### config.mk
export PLATFORM = ihp-sg13g2
export DESIGN_NAME = conf_bus_sched
export DESIGN_NICKNAME = d
export VERILOG_FILES = /design/src/rtl/conf_bus_sched.sv
export SDC_FILE = /design/constraint.sdc
export NUM_CORES = 1
export LEC_CHECK = 0
export ABC_AREA = 1
export BUFFER_PORTS_ARGS = -buffer_cell sg13g2_buf_2
export CAP_MARGIN = 30
export CORE_MARGIN = 17
export CORE_UTILIZATION = 50
export DETAILED_ROUTE_END_ITERATION = 10
export PLACE_DENSITY_LB_ADDON = 0.1
export RECOVER_POWER = 100
export SETUP_SLACK_MARGIN = 0.2
export SLEW_MARGIN = 30
export SYNTH_ARGS = -nofsm -noshare
export SYNTH_HDL_FRONTEND = slang
export SYNTH_SLANG_ARGS = --single-unit
export TNS_END_PERCENT = 5
### constraint.sdc
create_clock -name clk -period 1.6 [get_ports clk]
set_clock_uncertainty 0.1 [all_clocks]
set_input_delay 0.16 -clock clk [delete_from_list [all_inputs] [get_ports clk]]
set_output_delay 0.16 -clock clk [all_outputs]
set_load 0.05 [all_outputs]
### src/rtl/conf_bus_sched.sv
// Config bus master: merges UART parameter writes, a buck soft-start ramp and an
// OCD fault shutdown into at most one registered bus write per cycle.
module conf_bus_sched #(
  parameter int unsigned DATA_W    = 8,
  parameter int unsigned ADDR_W    = 4,
  parameter logic [ADDR_W-1:0] PW_ADDR   = 4'd1,
  parameter logic [ADDR_W-1:0] BUCK_ADDR = 4'd4,
  parameter logic [ADDR_W-1:0] CLR_ADDR  = 4'd15,
  parameter int unsigned RAMP_DIV  = 5000,
  parameter int unsigned RAMP_STEP = 1
) (
  input  logic              clk,
  input  logic              rst,
  input  logic [DATA_W-1:0] u_data,
  input  logic [ADDR_W-1:0] u_addr,
  input  logic              u_valid,
  input  logic              ocd_fault,
  output logic [DATA_W-1:0] bus_data,
  output logic [ADDR_W-1:0] bus_addr,
  output logic              bus_en,
  output logic [DATA_W-1:0] buck_cur,
  output logic              lockout,
  output logic              u_drop
);

  localparam int unsigned DIV_W = (RAMP_DIV > 1) ? $clog2(RAMP_DIV) : 1;
  localparam logic [DIV_W-1:0]  DIV_LAST = DIV_W'(RAMP_DIV - 1);
  localparam logic [DIV_W-1:0]  DIV_ONE  = DIV_W'(1);
  localparam logic [DATA_W:0]   STEP     = (DATA_W + 1)'(RAMP_STEP);

  typedef enum logic [2:0] {
    ST_IDLE       = 3'd0,
    ST_RAMP       = 3'd1,
    ST_FAULT_PW   = 3'd2,
    ST_FAULT_BUCK = 3'd3,
    ST_LOCKOUT    = 3'd4
  } state_t;

  state_t            state;
  state_t            state_next;
  logic              buf_valid;
  logic [ADDR_W-1:0] buf_addr;
  logic [DATA_W-1:0] buf_data;
  logic [DATA_W-1:0] buck_tgt;
  logic [DIV_W-1:0]  div;
  logic              ramp_pend;

  logic              fault_wr;
  logic              in_fault;
  logic              drain;
  logic              uart_wr;
  logic              ramp_fire;
  logic              ramp_wr;
  logic              clr_ok;
  logic [DATA_W:0]   step_sum;
  logic [DATA_W-1:0] ramp_val;
  logic              nxt_en;
  logic [ADDR_W-1:0] nxt_addr;
  logic [DATA_W-1:0] nxt_data;
  logic [DATA_W-1:0] cur_next;
  logic [DATA_W-1:0] tgt_next;

  // Fault writes own the bus outright; the buffer only drains when they are not issuing.
  assign fault_wr  = (state == ST_FAULT_PW) || (state == ST_FAULT_BUCK);
  assign in_fault  = fault_wr || (state == ST_LOCKOUT);
  assign drain     = buf_valid && !fault_wr;
  assign uart_wr   = drain && (buf_addr != BUCK_ADDR) && (buf_addr != CLR_ADDR) &&
                     !(in_fault && (buf_addr == PW_ADDR));
  assign clr_ok    = drain && (buf_addr == CLR_ADDR) && (state == ST_LOCKOUT) && !ocd_fault;
  assign ramp_fire = (state == ST_RAMP) && (buck_cur != buck_tgt) &&
                     (ramp_pend || (div == DIV_LAST));
  assign ramp_wr   = ramp_fire && !uart_wr;
  assign step_sum  = {1'b0, buck_cur} + STEP;

  // Next ramp level: saturating step up, immediate drop when above target.
  always_comb begin
    ramp_val = buck_tgt;
    if (buck_cur > buck_tgt) begin
      ramp_val = buck_tgt;
    end else if (step_sum > {1'b0, buck_tgt}) begin
      ramp_val = buck_tgt;
    end else begin
      ramp_val = step_sum[DATA_W-1:0];
    end
  end

  // Next-state logic.
  always_comb begin
    state_next = state;
    case (state)
      ST_IDLE: begin
        if (ocd_fault) state_next = ST_FAULT_PW;
        else if (buck_cur != buck_tgt) state_next = ST_RAMP;
        else state_next = ST_IDLE;
      end
      ST_RAMP: begin
        if (ocd_fault) state_next = ST_FAULT_PW;
        else if (buck_cur == buck_tgt) state_next = ST_IDLE;
        else state_next = ST_RAMP;
      end
      ST_FAULT_PW:   state_next = ST_FAULT_BUCK;
      ST_FAULT_BUCK: state_next = ST_LOCKOUT;
      ST_LOCKOUT: begin
        if (clr_ok) state_next = ST_IDLE;
        else state_next = ST_LOCKOUT;
      end
      default: state_next = ST_IDLE;
    endcase
  end

  // Bus arbitration (fault > UART > ramp) and buck level updates.
  always_comb begin
    nxt_en   = 1'b0;
    nxt_addr = '0;
    nxt_data = '0;
    cur_next = buck_cur;
    tgt_next = buck_tgt;
    case (state)
      ST_FAULT_PW: begin
        nxt_en   = 1'b1;
        nxt_addr = PW_ADDR;
      end
      ST_FAULT_BUCK: begin
        nxt_en   = 1'b1;
        nxt_addr = BUCK_ADDR;
        cur_next = '0;
        tgt_next = '0;
      end
      default: begin
        if (drain && (buf_addr == BUCK_ADDR)) begin
          tgt_next = buf_data;
        end else begin
          tgt_next = buck_tgt;
        end
        if (uart_wr) begin
          nxt_en   = 1'b1;
          nxt_addr = buf_addr;
          nxt_data = buf_data;
        end else if (ramp_wr) begin
          nxt_en   = 1'b1;
          nxt_addr = BUCK_ADDR;
          nxt_data = ramp_val;
          cur_next = ramp_val;
        end else begin
          nxt_en   = 1'b0;
        end
      end
    endcase
  end

  // State, buffer, divider and registered outputs.
  always_ff @(posedge clk) begin
    if (rst) begin
      state     <= ST_IDLE;
      buf_valid <= 1'b0;
      buf_addr  <= '0;
      buf_data  <= '0;
      buck_tgt  <= '0;
      div       <= '0;
      ramp_pend <= 1'b0;
      bus_en    <= 1'b0;
      bus_addr  <= '0;
      bus_data  <= '0;
      buck_cur  <= '0;
      lockout   <= 1'b0;
      u_drop    <= 1'b0;
    end else begin
      state    <= state_next;
      bus_en   <= nxt_en;
      bus_addr <= nxt_addr;
      bus_data <= nxt_data;
      buck_cur <= cur_next;
      buck_tgt <= tgt_next;
      lockout  <= (state_next == ST_LOCKOUT);
      u_drop   <= u_valid && buf_valid && !drain;

      if (u_valid && (!buf_valid || drain)) begin
        buf_valid <= 1'b1;
        buf_addr  <= u_addr;
        buf_data  <= u_data;
      end else if (drain) begin
        buf_valid <= 1'b0;
      end

      // A blocked step stays pending with the divider frozen until it issues.
      if (state != ST_RAMP || ramp_wr) begin
        div       <= '0;
        ramp_pend <= 1'b0;
      end else if (ramp_fire) begin
        ramp_pend <= 1'b1;
      end else begin
        div <= div + DIV_ONE;
      end
    end
  end

endmodule

==> Yosys cells after proc, flatten, opt, wreduce, memory -nomap -nowiden <==
Index checks and enable logic that the tools add are counted.
{ "op_classes": {"n_eq_ne": 15, "div_mod_pow": 0, "magnitude_cmp": 2, "reduce_logical": 35, "mux": 23, "n_shift": 0, "bitwise": 1, "n_addsub": 2, "mul": 0} }
{ "ops": {"columns": ["operator", "n"], "rows": [
  ["$mux 8", 7],
  ["$pmux 8 s2", 2],
  ["$logic_and 1x1->1", 15],
  ["$pmux 3 s5", 1],
  ["$add 13x1->13 const B", 1],
  ["$eq 13x13->1 const B", 1],
  ["$add 8x1->9 const B", 1],
  ["$gt 9x8->1", 1],
  ["$eq 8x8->1", 1],
  ["$gt 8x8->1", 1],
  ["$ne 8x8->1", 1],
  ["$pmux 4 s2", 1],
  ["$mux 1", 7],
  ["$eq 3x2->1 const B", 2],
  ["$eq 3x3->1 const B", 2],
  ["$logic_not 1->1", 6],
  ["$mux 3", 2],
  ["$reduce_bool 2->1", 3],
  ["$logic_or 1x1->1", 5],
  ["$eq 4x1->1 const B", 1],
  ["$eq 4x3->1 const B", 1],
  ["$eq 4x4->1 const B", 1],
  ["$mux 2", 2],
  ["$mux 4", 1],
  ["11 further kinds", 12]
]} }
{ "word_totals": {"mem_count": 0, "elab_cells": 91, "in_bits": 16, "latch_bits": 0, "romBits": 0, "regBits": 61, "mem_bits_rw": 0, "out_inout_bits": 23} }

==> Logic depth before layout (Yosys ltp) <==
Gate-level depths: netlist (run 1).
{ "logic_depth": {"depth_word": 12, "ltp_mapped": 13, "depth_no_buf": 12} }

==> Least setup slack after synthesis (run 1) <==
No wires, ideal clock.
{ "synth_path": {"path_type": "register -> register", "start": "register buck_cur[3]", "end": "register div[9]", "required_time_ns": 1.373, "synth_period_minus_slack_ns": 1.425, "arrival_time_ns": 1.198, "setup_ns": 0.127, "slack_ns": 0.175, "path_stages_with_launch": 12, "path_buffers": 1, "cell_sequence": "dfrbpq_1 -> inv_2 -> nand2_2 -> nand2_2 -> nor2_2 -> nand2_1 -> nor2_2 -> nor2_2 -> nand2_2 -> nand3_1 -> buf_8 -> nor3_2"} }
{ "synth_via": {"elab_chain_cells": 6} }
{ "synth_rtl": {"columns": ["element", "line", "rtl"], "rows": [
  ["start, declared", "21", "output logic [DATA_W-1:0] buck_cur,"],
  ["start signal, assigned", "172", "buck_cur <= cur_next;"],
  ["$ne 8x8->1 *", "70", "assign ramp_fire = (state == ST_RAMP) && (buck_cur != buck_tgt) &&"],
  ["$logic_and 1x1->1 * (2 in series)", "70", null],
  ["$logic_and 1x1->1", "72", "assign ramp_wr = ramp_fire && !uart_wr;"],
  ["$logic_or 1x1->1", "186", "if (state != ST_RAMP || ramp_wr) begin"],
  ["$reduce_or 2->1 (no source line)", null, null],
  ["end signal, assigned", "192", "div <= div + DIV_ONE;"],
  ["end, declared", "45", "logic [DIV_W-1:0] div;"]
]} }
Every way passes the cells marked *; elsewhere a longest branch is shown, timed or not.
A chain may end at the register's enable or synchronous reset.

==> results of run 1 <==
==> cell usage in the layout, fill, tap and decap left out, drive strengths merged, types with 17 or more instances in the layout <==
cell | Yosys | layout
nand2 | 82 | 82
buf | 8 | 95
inv | 57 | 61
nor3 | 18 | 18
o21ai | 25 | 25
tiehi | 1 | 60
dfrbpq | 60 | 60
a21oi | 53 | 53
nor2 | 43 | 43
nand3 | 17 | 17
==> metal layers <==
metal | routed length, um | vias to the layer above
Metal1 | - | 1545
Metal2 | 5581 | 1220
Metal3 | 4669 | 64
Metal4 | 346 | 2
Metal5 | 42 | -
==> registers in the layout, indices dropped and copies added, names as in the netlist <==
register   flops
div           13
buck_cur       8
buck_tgt       8
buf_data       8
bus_data       8
buf_addr       4
bus_addr       4
state          2
buf_valid      1
bus_en         1
lockout        1
ramp_pend      1
u_drop         1
==> layout make-up <==
type | instances | area (um^2)
clock inverters | 4 | 21.77
inverters | 57 | 364.7
multi-input cells | 259 | 2382
tie cells | 60 | 435.5
fillers | 555 | 3449
clock buffers | 26 | 457.2
flip-flops and latches | 60 | 2956
repair buffers | 84 | 809.2
==> critical path, cell delays in order, from the launching register on <==
cell and delay (ns):
dfrbpq_1 0.22, inv_4 0.05, nand2_2 0.04, nand2_2 0.06, nor2_2 0.06, nand2_1 0.07
nor2_2 0.14, buf_1 0.11, nor3_2 0.04, buf_8 0.09, buf_1 0.08, nor3_2 0.14
nand2_2 0.08, nor2_2 0.05
==> per-stage QoR <==
stage                     setup WS [ns]  area [um^2]  util [%]  std cells
final                            0.1495         7426     68.29        550
after global routing            0.05390         7426     68.29        550
after CTS                        0.1494         7308     67.20        534
after detailed placement        0.09773         6559     60.31        488
after global placement           0.1130         6559     60.31        488
after floorplan                  0.2098         6193         -        444
==> worst paths after layout <==
check / cells after the start / endpoint / from / slack (ns)
worst max register to register: 13 / div[5]$_SDFFE_PP0N_ / lockout$_SDFF_PP0_ / 0.15
worst min-delay path: 2 / bus_addr[3]$_SDFF_PP0_ / buf_addr[3]$_SDFFE_PP0P_ / 0.19
worst max-delay path: 13 / div[5]$_SDFFE_PP0N_ / lockout$_SDFF_PP0_ / 0.15
worst min register to register: 2 / bus_addr[3]$_SDFF_PP0_ / buf_addr[3]$_SDFFE_PP0P_ / 0.19
==> timing repair <==
item / 4_1_cts / 5_1_grt
setup buffers: 1 / 16
hold buffers: 15 / 0
endpoints found under the setup margin: 25 / 35
hold endpoints to repair: 19 / 0
cloned: 0 / 0
resized for setup: 1 / 27
pin swaps: 1 / 12
==> cells in the mapped netlist (8+ instances only) <==
master,n,share of area [%]
nor3_2,9,2.6
o21ai_1,25,3.9
nand3_1,17,2.7
nand2_1,65,8.2
inv_2,8,1.0
nand2_2,17,3.2
nor3_1,9,1.4
inv_1,44,4.2
dfrbpq_1,60,51
nor2_1,30,3.8
a21oi_1,49,7.7
nor2_2,13,2.5
==> kinds of logic after synthesis <==
family,count (synthesis),synth area share (%)
AND/OR/NAND/NOR,174,26.78
XOR/XNOR,7,1.767
flip-flops,60,51.10
other,1,0.1262
buffers and inverters,65,7.539
AO/OA/AOI/OAI,78,12.68
==> report_power, final <==
part	internal, mW	switching, mW	total [mW]
combinational	0.0846	0.159	0.244
sequential	2.09	0.0206	2.11
clock	0.823	0.453	1.28
total	2.99	0.633	3.63
==> run_results.csv, run 1 <==
group,metric,value,unit
timing,relSlewSlack,86.22,%
yosys,synth_sequential_area_ratio,51.10,%
yosys,post_synth.cell_area_avg,14.94,um^2
global_routing,gr-total-overflow,0,
global_routing,global_route_wire_length_before_repair,17060,um
hold_path,min-delay-path-class,"register to register",
layout,share_of_layout_cells_above_drive_strength_1,20.00,%
clocking,htreeDepth,4,
timing,fmax,0.6894,GHz
die,placementRows,27,
timing,timing.final.crit_share,90.66,%
global_routing,grt_max_degree,17,
routing,routed_via_density,5.147,
setup_path,worstSetupEndpointType,"register",
timing,finalMaxSlewViolations,0,
clocking,cts_tree,"built",
clocking,clkSlewWorstSetupHoldPaths,0.03,ns
global_routing,grt.total_usage,7.630,%
global_routing,via_count_of_the_first_global_routing_pass,2915,
timing,grt_setup_unrepaired,"yes",
die,tap-cell-count,0,
die,die_height,141.3,um
global_routing,global_route.usage.metal3,12.69,%
clocking,cts_made_buffers,17,
die,design.die.area,19950,um^2
setup_path,critical_path.startpoint_type,"register",
routing,drc,0,
layout,layout-area-overhead-vs-synth,29.12,%
routing,detail-route-antenna-nets,0,
clocking,worstSkewPairLatency,0.33,ns
power,leakage,256.8,nW
setup_path,worstPathMaxFanout,8,
yosys,number_of_storage_elements_in_the_synthesis_netlist,60,
die,boundaryPins,39,
status,failed_checks,"fanout limit",
timing,setup_total_negative_slack,0,ns
routing,route.final.wire_length,10640,um
placed_design,placement.io_buffers,38,
setup_path,arrival,1.56,ns
global_routing,use_metal4,0,%
die,starting_density_of_the_core,52.89,%
yosys,post_synth_num_cell_types,27,
power,vdd.ir_drop.worst,4.548,mV
timing,number_of_max_fanout_violations_in_the_final_report,1,
yosys,synth_cells,385,
die,floorplan.die.width,141.3,um
timing,timing.final.hold_violations,0,
power,cellPowerDensity,488.3,nW/um^2
run,count_of_max_cap_constraint_violations,0,
placed_design,place.detailed.hpwl,7685,um
yosys,total_standard_cell_area_after_synthesis,5752,um^2
placed_design,place.gp.congestion,0.5114,
global_routing,globalRoute.busiestLayer,"Metal2",
setup_path,crit_required,1.71,ns
layout,final_net_count,555,
layout,n_antenna_cell,0,
status,outcome,"complete, but fails checks",
timing,finalHoldWorstSlack,0.1925,ns
routing,drt_initial_violations,172,
clocking,cts_num_sinks,60,
power,total_power,3.626,mW
routing,first_pass_iters,4,
yosys,number_of_warning_messages_in_the_yosys_log,1,
timing,minimum_clock_period,1.450,ns
routing,num_vias,2831,
global_routing,use_metal2,18.46,%
yosys,synth-main-ff-cell,"dfrbpq_1",
global_routing,grt_antenna_before_repair,0,
setup_path,crit_type,"register to register",
clocking,ctsRootBufferMaster,"buf_4",
timing,worst_slew_pin_slew,0.3455,ns
die,core_area,10880,um^2
clocking,clockBufferDepth,2,
routing,post_drt_wl_per_cell,19.35,um
timing,report.final.setup_viol,0,
No activity file was read; power rests on OpenSTA's default activity.
==> run 2: changes to the inputs <==
CORE_MARGIN = 20   (was 17)
PLACE_DENSITY = 0.82   (was unset)
PLACE_DENSITY_LB_ADDON = unset   (was 0.1)
SETUP_SLACK_MARGIN = 0.15   (was 0.2)
==> run 2 against run 1 <==
Effect of this change: the flow still finishes with violations (fanout limit); cell count down 0.73%; sequential power barely moved; non-clock buffer count up 5; die area rose by 8.7%; critical path type unchanged; critical endpoint unchanged; largest cell class unchanged.
==> run_results.csv, run 2 (synthesis gave the netlist of run 1 again) <==
group,metric,value,unit
setup_path,rr_startpoint,"lockout$_SDFF_PP0_",
timing,fmax,0.6811,GHz
timing,setup_total_negative_slack,0,ns
die,tap-cell-count,0,
timing,worst_slew_pin_slew,0.2318,ns
timing,number_of_max_fanout_violations_in_the_final_report,1,
die,starting_density_of_the_core,52.65,%
layout,layout.cells.most_common,"nand2_1",
routing,routed_via_density,5.381,
layout,layout.cells.most_common_list,"64 x nand2_1, 60 x tiehi, 52 x dfrbpq_1",
die,boundaryPins,39,
setup_path,reg2reg_to,"div[5]$_SDFFE_PP0N_",
placed_design,placement.io_buffers,38,
clocking,clkSlewWorstSetupHoldPaths,0.03,ns
layout,largest_reg_flops,13,
routing,num_vias,2938,
global_routing,grt_max_degree,17,
clocking,cts_tree,"built",
routing,route.final.wire_length,11140,um
layout,n_antenna_cell,0,
setup_path,critical_path_cell_sequence,"inv_2, nand2_1, nand2_2, nor2_2, nand2_1, nor2_2, nor3_2, buf_8, buf_1, nor3_2, nand2_1, nor2_1",
setup_path,critical_path.startpoint_type,"register",
power,total_power,3.532,mW
placed_design,place.gp.congestion,0.5141,
die,floorplan.die.width,147.3,um
status,outcome,"complete, but fails checks",
timing,grt_setup_unrepaired,"yes",
routing,drc,0,
setup_path,worstPathMaxFanout,5,
status,failed_checks,"fanout limit",
timing,minimum_clock_period,1.468,ns
routing,drt_initial_violations,250,
clocking,cts_made_buffers,17,
setup_path,arrival,1.57,ns
die,core_area,10920,um^2
setup_path,worst_path_max_delay_cell,"dfrbpq_1",
routing,post_drt_wl_per_cell,20.41,um
power,vdd.ir_drop.worst,5.050,mV
clocking,cts_num_sinks,60,
layout,final_net_count,560,
layout,final_instance_count_excl_fillers,546,
timing,finalMaxSlewViolations,0,
hold_path,cell_depth_of_the_worst_hold_path,5,
die,design.die.area,21680,um^2
timing,timing.final.crit_share,91.76,%
global_routing,grt_antenna_before_repair,0,
power,leakage,256.8,nW
setup_path,worst_path_most_repeated_cell,"nand2_1",
timing,report.final.setup_viol,0,
routing,detail-route-antenna-nets,0,
routing,first_pass_iters,4,
global_routing,grt.total_usage,7.099,%
layout,share_of_layout_cells_above_drive_strength_1,21.06,%
clocking,htreeDepth,4,
global_routing,global_route_wire_length_before_repair,17280,um
setup_path,crit_type,"register to register",
setup_path,worstSetupEndpointType,"register",
clocking,clockBufferDepth,2,
timing,timing.final.hold_violations,0,
placed_design,place.detailed.hpwl,8173,um
timing,finalHoldWorstSlack,0.1694,ns
hold_path,timing.hold.worst.start,"rst",
global_routing,gr-total-overflow,0,
clocking,worstSkewPairLatency,0.33,ns
setup_path,cpPeakStageDelay,0.22,ns
hold_path,min-delay-path-class,"primary input to register",
setup_path,crit_required,1.71,ns
die,die_height,147.3,um
global_routing,via_count_of_the_first_global_routing_pass,2851,
layout,layout-area-overhead-vs-synth,30.09,%
timing,relSlewSlack,90.75,%
die,placementRows,27,
layout,register_ranked_first_by_flip_flop_count,"div",
setup_path,r2r_setup_slack,0.13,ns
run,count_of_max_cap_constraint_violations,0,
clocking,ctsRootBufferMaster,"buf_4",
hold_path,min_delay_worst_endpoint,"div[0]$_SDFFE_PP0N_",
power,cellPowerDensity,472.0,nW/um^2
placed_design,post-place-cells,491,
setup_path,r2r.worst_path.cells,12,
[run 2: metrics by stage]
stage | util (%) | area [um^2] | worst slack (ns)
2_1_floorplan | - | 6180 | 0.1754
3_3_place_gp | 60.12 | 6568 | 0.1324
3_5_place_dp | 60.12 | 6568 | 0.07154
4_1_cts | 67.18 | 7339 | 0.09647
5_1_grt | 68.49 | 7483 | 0.03841
6_report | 68.49 | 7483 | 0.1318
[run 2: how the worst max path moves through the flow]
stage | startpoint | endpoint | slack, ns
after detailed placement | lockout$_SDFF_PP0_ | buck_cur[6]$_SDFFE_PP0P_ | 0.07
after global placement | buck_cur[7]$_SDFFE_PP0P_ | buck_cur[3]$_SDFFE_PP0P_ | 0.13
after floorplan | buck_cur[3]$_SDFFE_PP0P_ | div[9]$_SDFFE_PP0N_ | 0.18
final | lockout$_SDFF_PP0_ | div[5]$_SDFFE_PP0N_ | 0.13
after global routing | div[12]$_SDFFE_PP0N_ | bus_data[6]$_SDFF_PP0_ | 0.04
after CTS | buck_cur[4]$_SDFFE_PP0P_ | div[7]$_SDFFE_PP0N_ | 0.1
[run 2: timing repair]
action                     in CTS  in global routing
setup buffers                   2                 12
hold endpoints to repair       18                  0
resized for setup               0                 39
hold buffers                   20                  0
setup endpoints to repair      19                 31
pin swaps                       1                 12
[run 2: area by class of cell]
| type | instances | area (um^2) |
|---|---|---|
| clock inverter | 4 | 21.77 |
| inverter | 57 | 355.6 |
| tie | 60 | 435.5 |
| multi-input combinational | 259 | 2429 |
| fill | 536 | 3442 |
| timing repair buffer | 89 | 894.5 |
| clock buffer | 17 | 391.9 |
| sequential | 60 | 2954 |
[run 2: power breakdown]
group          internal, mW  switching [mW]  total, mW
sequential             2.08          0.0214       2.11
combinational        0.0884           0.157      0.246
clock                 0.759           0.421       1.18
[run 2: critical path, delay by kind of cell (launching register included)]
family | cells | cell delay, ns
and+or+nand+nor | 9 | 0.79
buffers and inverters | 3 | 0.24
DFF | 1 | 0.22
[run 2: routing by layer]
layer   part of all wire [%]  vias to the layer above  wire length, um  track usage (%)
Metal1                     -                     1547                -                -
Metal2                    52                     1275             5830            18.25
Metal3                    43                      111             4752            10.99
Metal4                   4.7                        5              529          0.04280
Metal5                  0.27                        -               30                0
==> run 3: changes to the inputs <==
PLACE_DENSITY = 0.85   (was 0.82)
clock period = 1.2 ns   (was 1.6 ns; I/O delays follow)
==> run 3 against run 2 <==
Effect of this change: the flow finishes with violations (fanout limit, setup timing); cell count up 17%; sequential share of layout area down 4.8 points; critical path depth up 1; via count up 25%; count of clock-buffer cells in the layout up 8; clock power up 47%; sequential power up 33%; core utilization up 9.7 points; critical endpoint is now div[9]$_SDFFE_PP0N_; largest power group unchanged.
==> run_results.csv, run 3 (synthesis gave the netlist of run 1 again) <==
group,metric,value,unit
timing,final.setup.worst_slack,-0.2807,ns
power,vdd.ir_drop.worst,7.379,mV
global_routing,grt_max_degree,17,
die,floorplan.die.width,147.3,um
placed_design,place.detailed.hpwl,9387,um
clocking,clockBufferDepth,2,
layout,stdcell_area,8546,um^2
status,failed_checks,"fanout limit, setup timing",
routing,first_pass_iters,5,
power,cellPowerDensity,582.6,nW/um^2
placed_design,pre_cts_ws,-0.2312,ns
die,tap-cell-count,0,
placed_design,postPlaceCellArea,7385,um^2
layout,largest_reg_flops,13,
timing,timing.final.hold_violations,0,
timing,timing.final.crit_share,123.4,%
setup_path,cpPeakStageDelay,0.20,ns
placed_design,post-place-cells,580,
layout,layout.cells.most_common_list,"116 x buf_1, 60 x tiehi, 53 x nand2_1",
setup_path,arrival,1.59,ns
clocking,clkSlewWorstSetupHoldPaths,0.03,ns
setup_path,critical_path.n_buffers_inverters,5,
layout,share_of_layout_cells_above_drive_strength_1,27.23,%
layout,final_instance_count_excl_fillers,639,
status,outcome,"complete, but fails checks",
clocking,cts_num_sinks,60,
clocking,ctsRootBufferMaster,"buf_4",
routing,routed_via_density,5.740,
timing,report.final.setup_viol,46,
setup_path,worstPathMaxFanout,7,
setup_path,critical_path.startpoint_type,"register",
routing,route.final.wire_length,15590,um
routing,drc,0,
routing,post_drt_wl_per_cell,24.39,um
die,starting_density_of_the_core,52.65,%
layout,fillers,435,
layout,layout.cells.most_common,"buf_1",
clocking,htreeDepth,4,
setup_path,worstSetupEndpointType,"register",
global_routing,grt_antenna_before_repair,0,
setup_path,worst_path_most_repeated_cell,"nand2_2",
die,core_area,10920,um^2
timing,finalMaxSlewViolations,0,
placed_design,placement.io_buffers,38,
die,design.die.area,21680,um^2
hold_path,min-delay-path-class,"primary input to register",
timing,number_of_max_fanout_violations_in_the_final_report,1,
timing,fmax,0.6754,GHz
global_routing,global_route_wire_length_before_repair,21130,um
power,leakage,218.1,nW
layout,final_net_count,645,
routing,drt_initial_violations,398,
timing,minimum_clock_period,1.481,ns
run,count_of_max_cap_constraint_violations,0,
setup_path,cpLargestDelayFamily,"simple AND/OR/NAND/NOR gates",
setup_path,crit_type,"register to register",
clocking,cts_tree,"built",
global_routing,via_count_of_the_first_global_routing_pass,3236,
die,die_height,147.3,um
clocking,worstSkewPairLatency,0.34,ns
clocking,cts_made_buffers,17,
layout,final_core_occ,78.23,%
timing,relSlewSlack,90.43,%
global_routing,gr-total-overflow,0,
die,placementRows,27,
layout,layout-area-overhead-vs-synth,48.58,%
setup_path,critical_path_cell_sequence,"inv_4, nand2_2, nand2_2, nor2_2, nand2_2, nor2_2, buf_2, inv_2, nand2_2, nand3_1, buf_8, buf_2, nor3_2",
setup_path,crit_required,1.31,ns
timing,grt_setup_unrepaired,"yes",
layout,n_antenna_cell,0,
routing,detail-route-antenna-nets,0,
die,boundaryPins,39,
layout,register_ranked_first_by_flip_flop_count,"div",
placed_design,place.gp.congestion,0.5110,
setup_path,worst_path_max_delay_cell,"dfrbpq_2",
timing,worst_slew_pin_slew,0.2399,ns
routing,num_vias,3668,
global_routing,grt.total_usage,8.762,%
==> run 3: cell types whose count changed in the layout (fill, tap and decap cells not counted), sizes merged <==
cell         previous run  this run
buf                    86       183
dlygate4sd3            20        16
==> run 3: power breakdown <==
group | internal (mW) | switching (mW)
Sequential | 2.78 | 0.0320
Clock | 1.09 | 0.648
Combinational | 0.163 | 0.265
==> run 3: repair_timing <==
item	4_1_cts	5_1_grt
hold buffers	16	0
setup buffers	4	10
hold endpoints to repair	23	0
pin swaps	17	19
gates resized for setup	34	44
endpoints found under the setup margin	56	65
==> run 3: worst paths after layout <==
check	start	endpoint	slack (ns)	cells after the start
worst max-delay path	lockout$_SDFF_PP0_	div[9]$_SDFFE_PP0N_	-0.28	13
worst min register to register	buf_data[7]$_SDFFE_PP0P_	buf_data[7]$_SDFFE_PP0P_	0.23	2
worst max register to register	lockout$_SDFF_PP0_	div[9]$_SDFFE_PP0N_	-0.28	13
worst min-delay path	rst	buck_cur[5]$_SDFFE_PP0P_	0.09	4
==> run 3: layout make-up <==
| type | count | area [um^2] | share of cell area [%] |
|---|---|---|---|
| clock inverter | 4 | 21.77 | 0.2548 |
| inverter | 57 | 364.7 | 4.268 |
| sequential | 60 | 2965 | 34.69 |
| multi-input combinational | 259 | 2518 | 29.47 |
| clock buffer | 25 | 450.0 | 5.265 |
| tie | 60 | 435.5 | 5.096 |
| timing repair buffer | 174 | 1791 | 20.96 |
==> run 3: tightest hold or removal path, stage by stage <==
cell and delay, ns:
buf_2 0.06, nor2_1 0.05, inv_1 0.19, a21oi_2 0.06
==> run 3: per-stage QoR <==
step	power, mW	hold slack, ns	TNS [ns]
final	4.979	0.08779	-7.446
after global routing	5.131	0.08095	-10.44
after CTS	4.906	0.05141	-2.365
after detailed placement	3.158	0.2042	-3.016
after global placement	3.146	0.1941	-0.9886
after floorplan	3.020	0.1210	-2.029
==> run 3: metal layers <==
| metal | global-route usage [%] | vias to the layer above | wire length [um] |
|---|---|---|---|
| Metal2 | 24.72 | 1660 | 8131 |
| Metal5 | 0 | - | 23 |
| Metal4 | 0.2996 | 6 | 1677 |
| Metal1 | - | 1724 | - |
| Metal3 | 11.72 | 278 | 5754 |
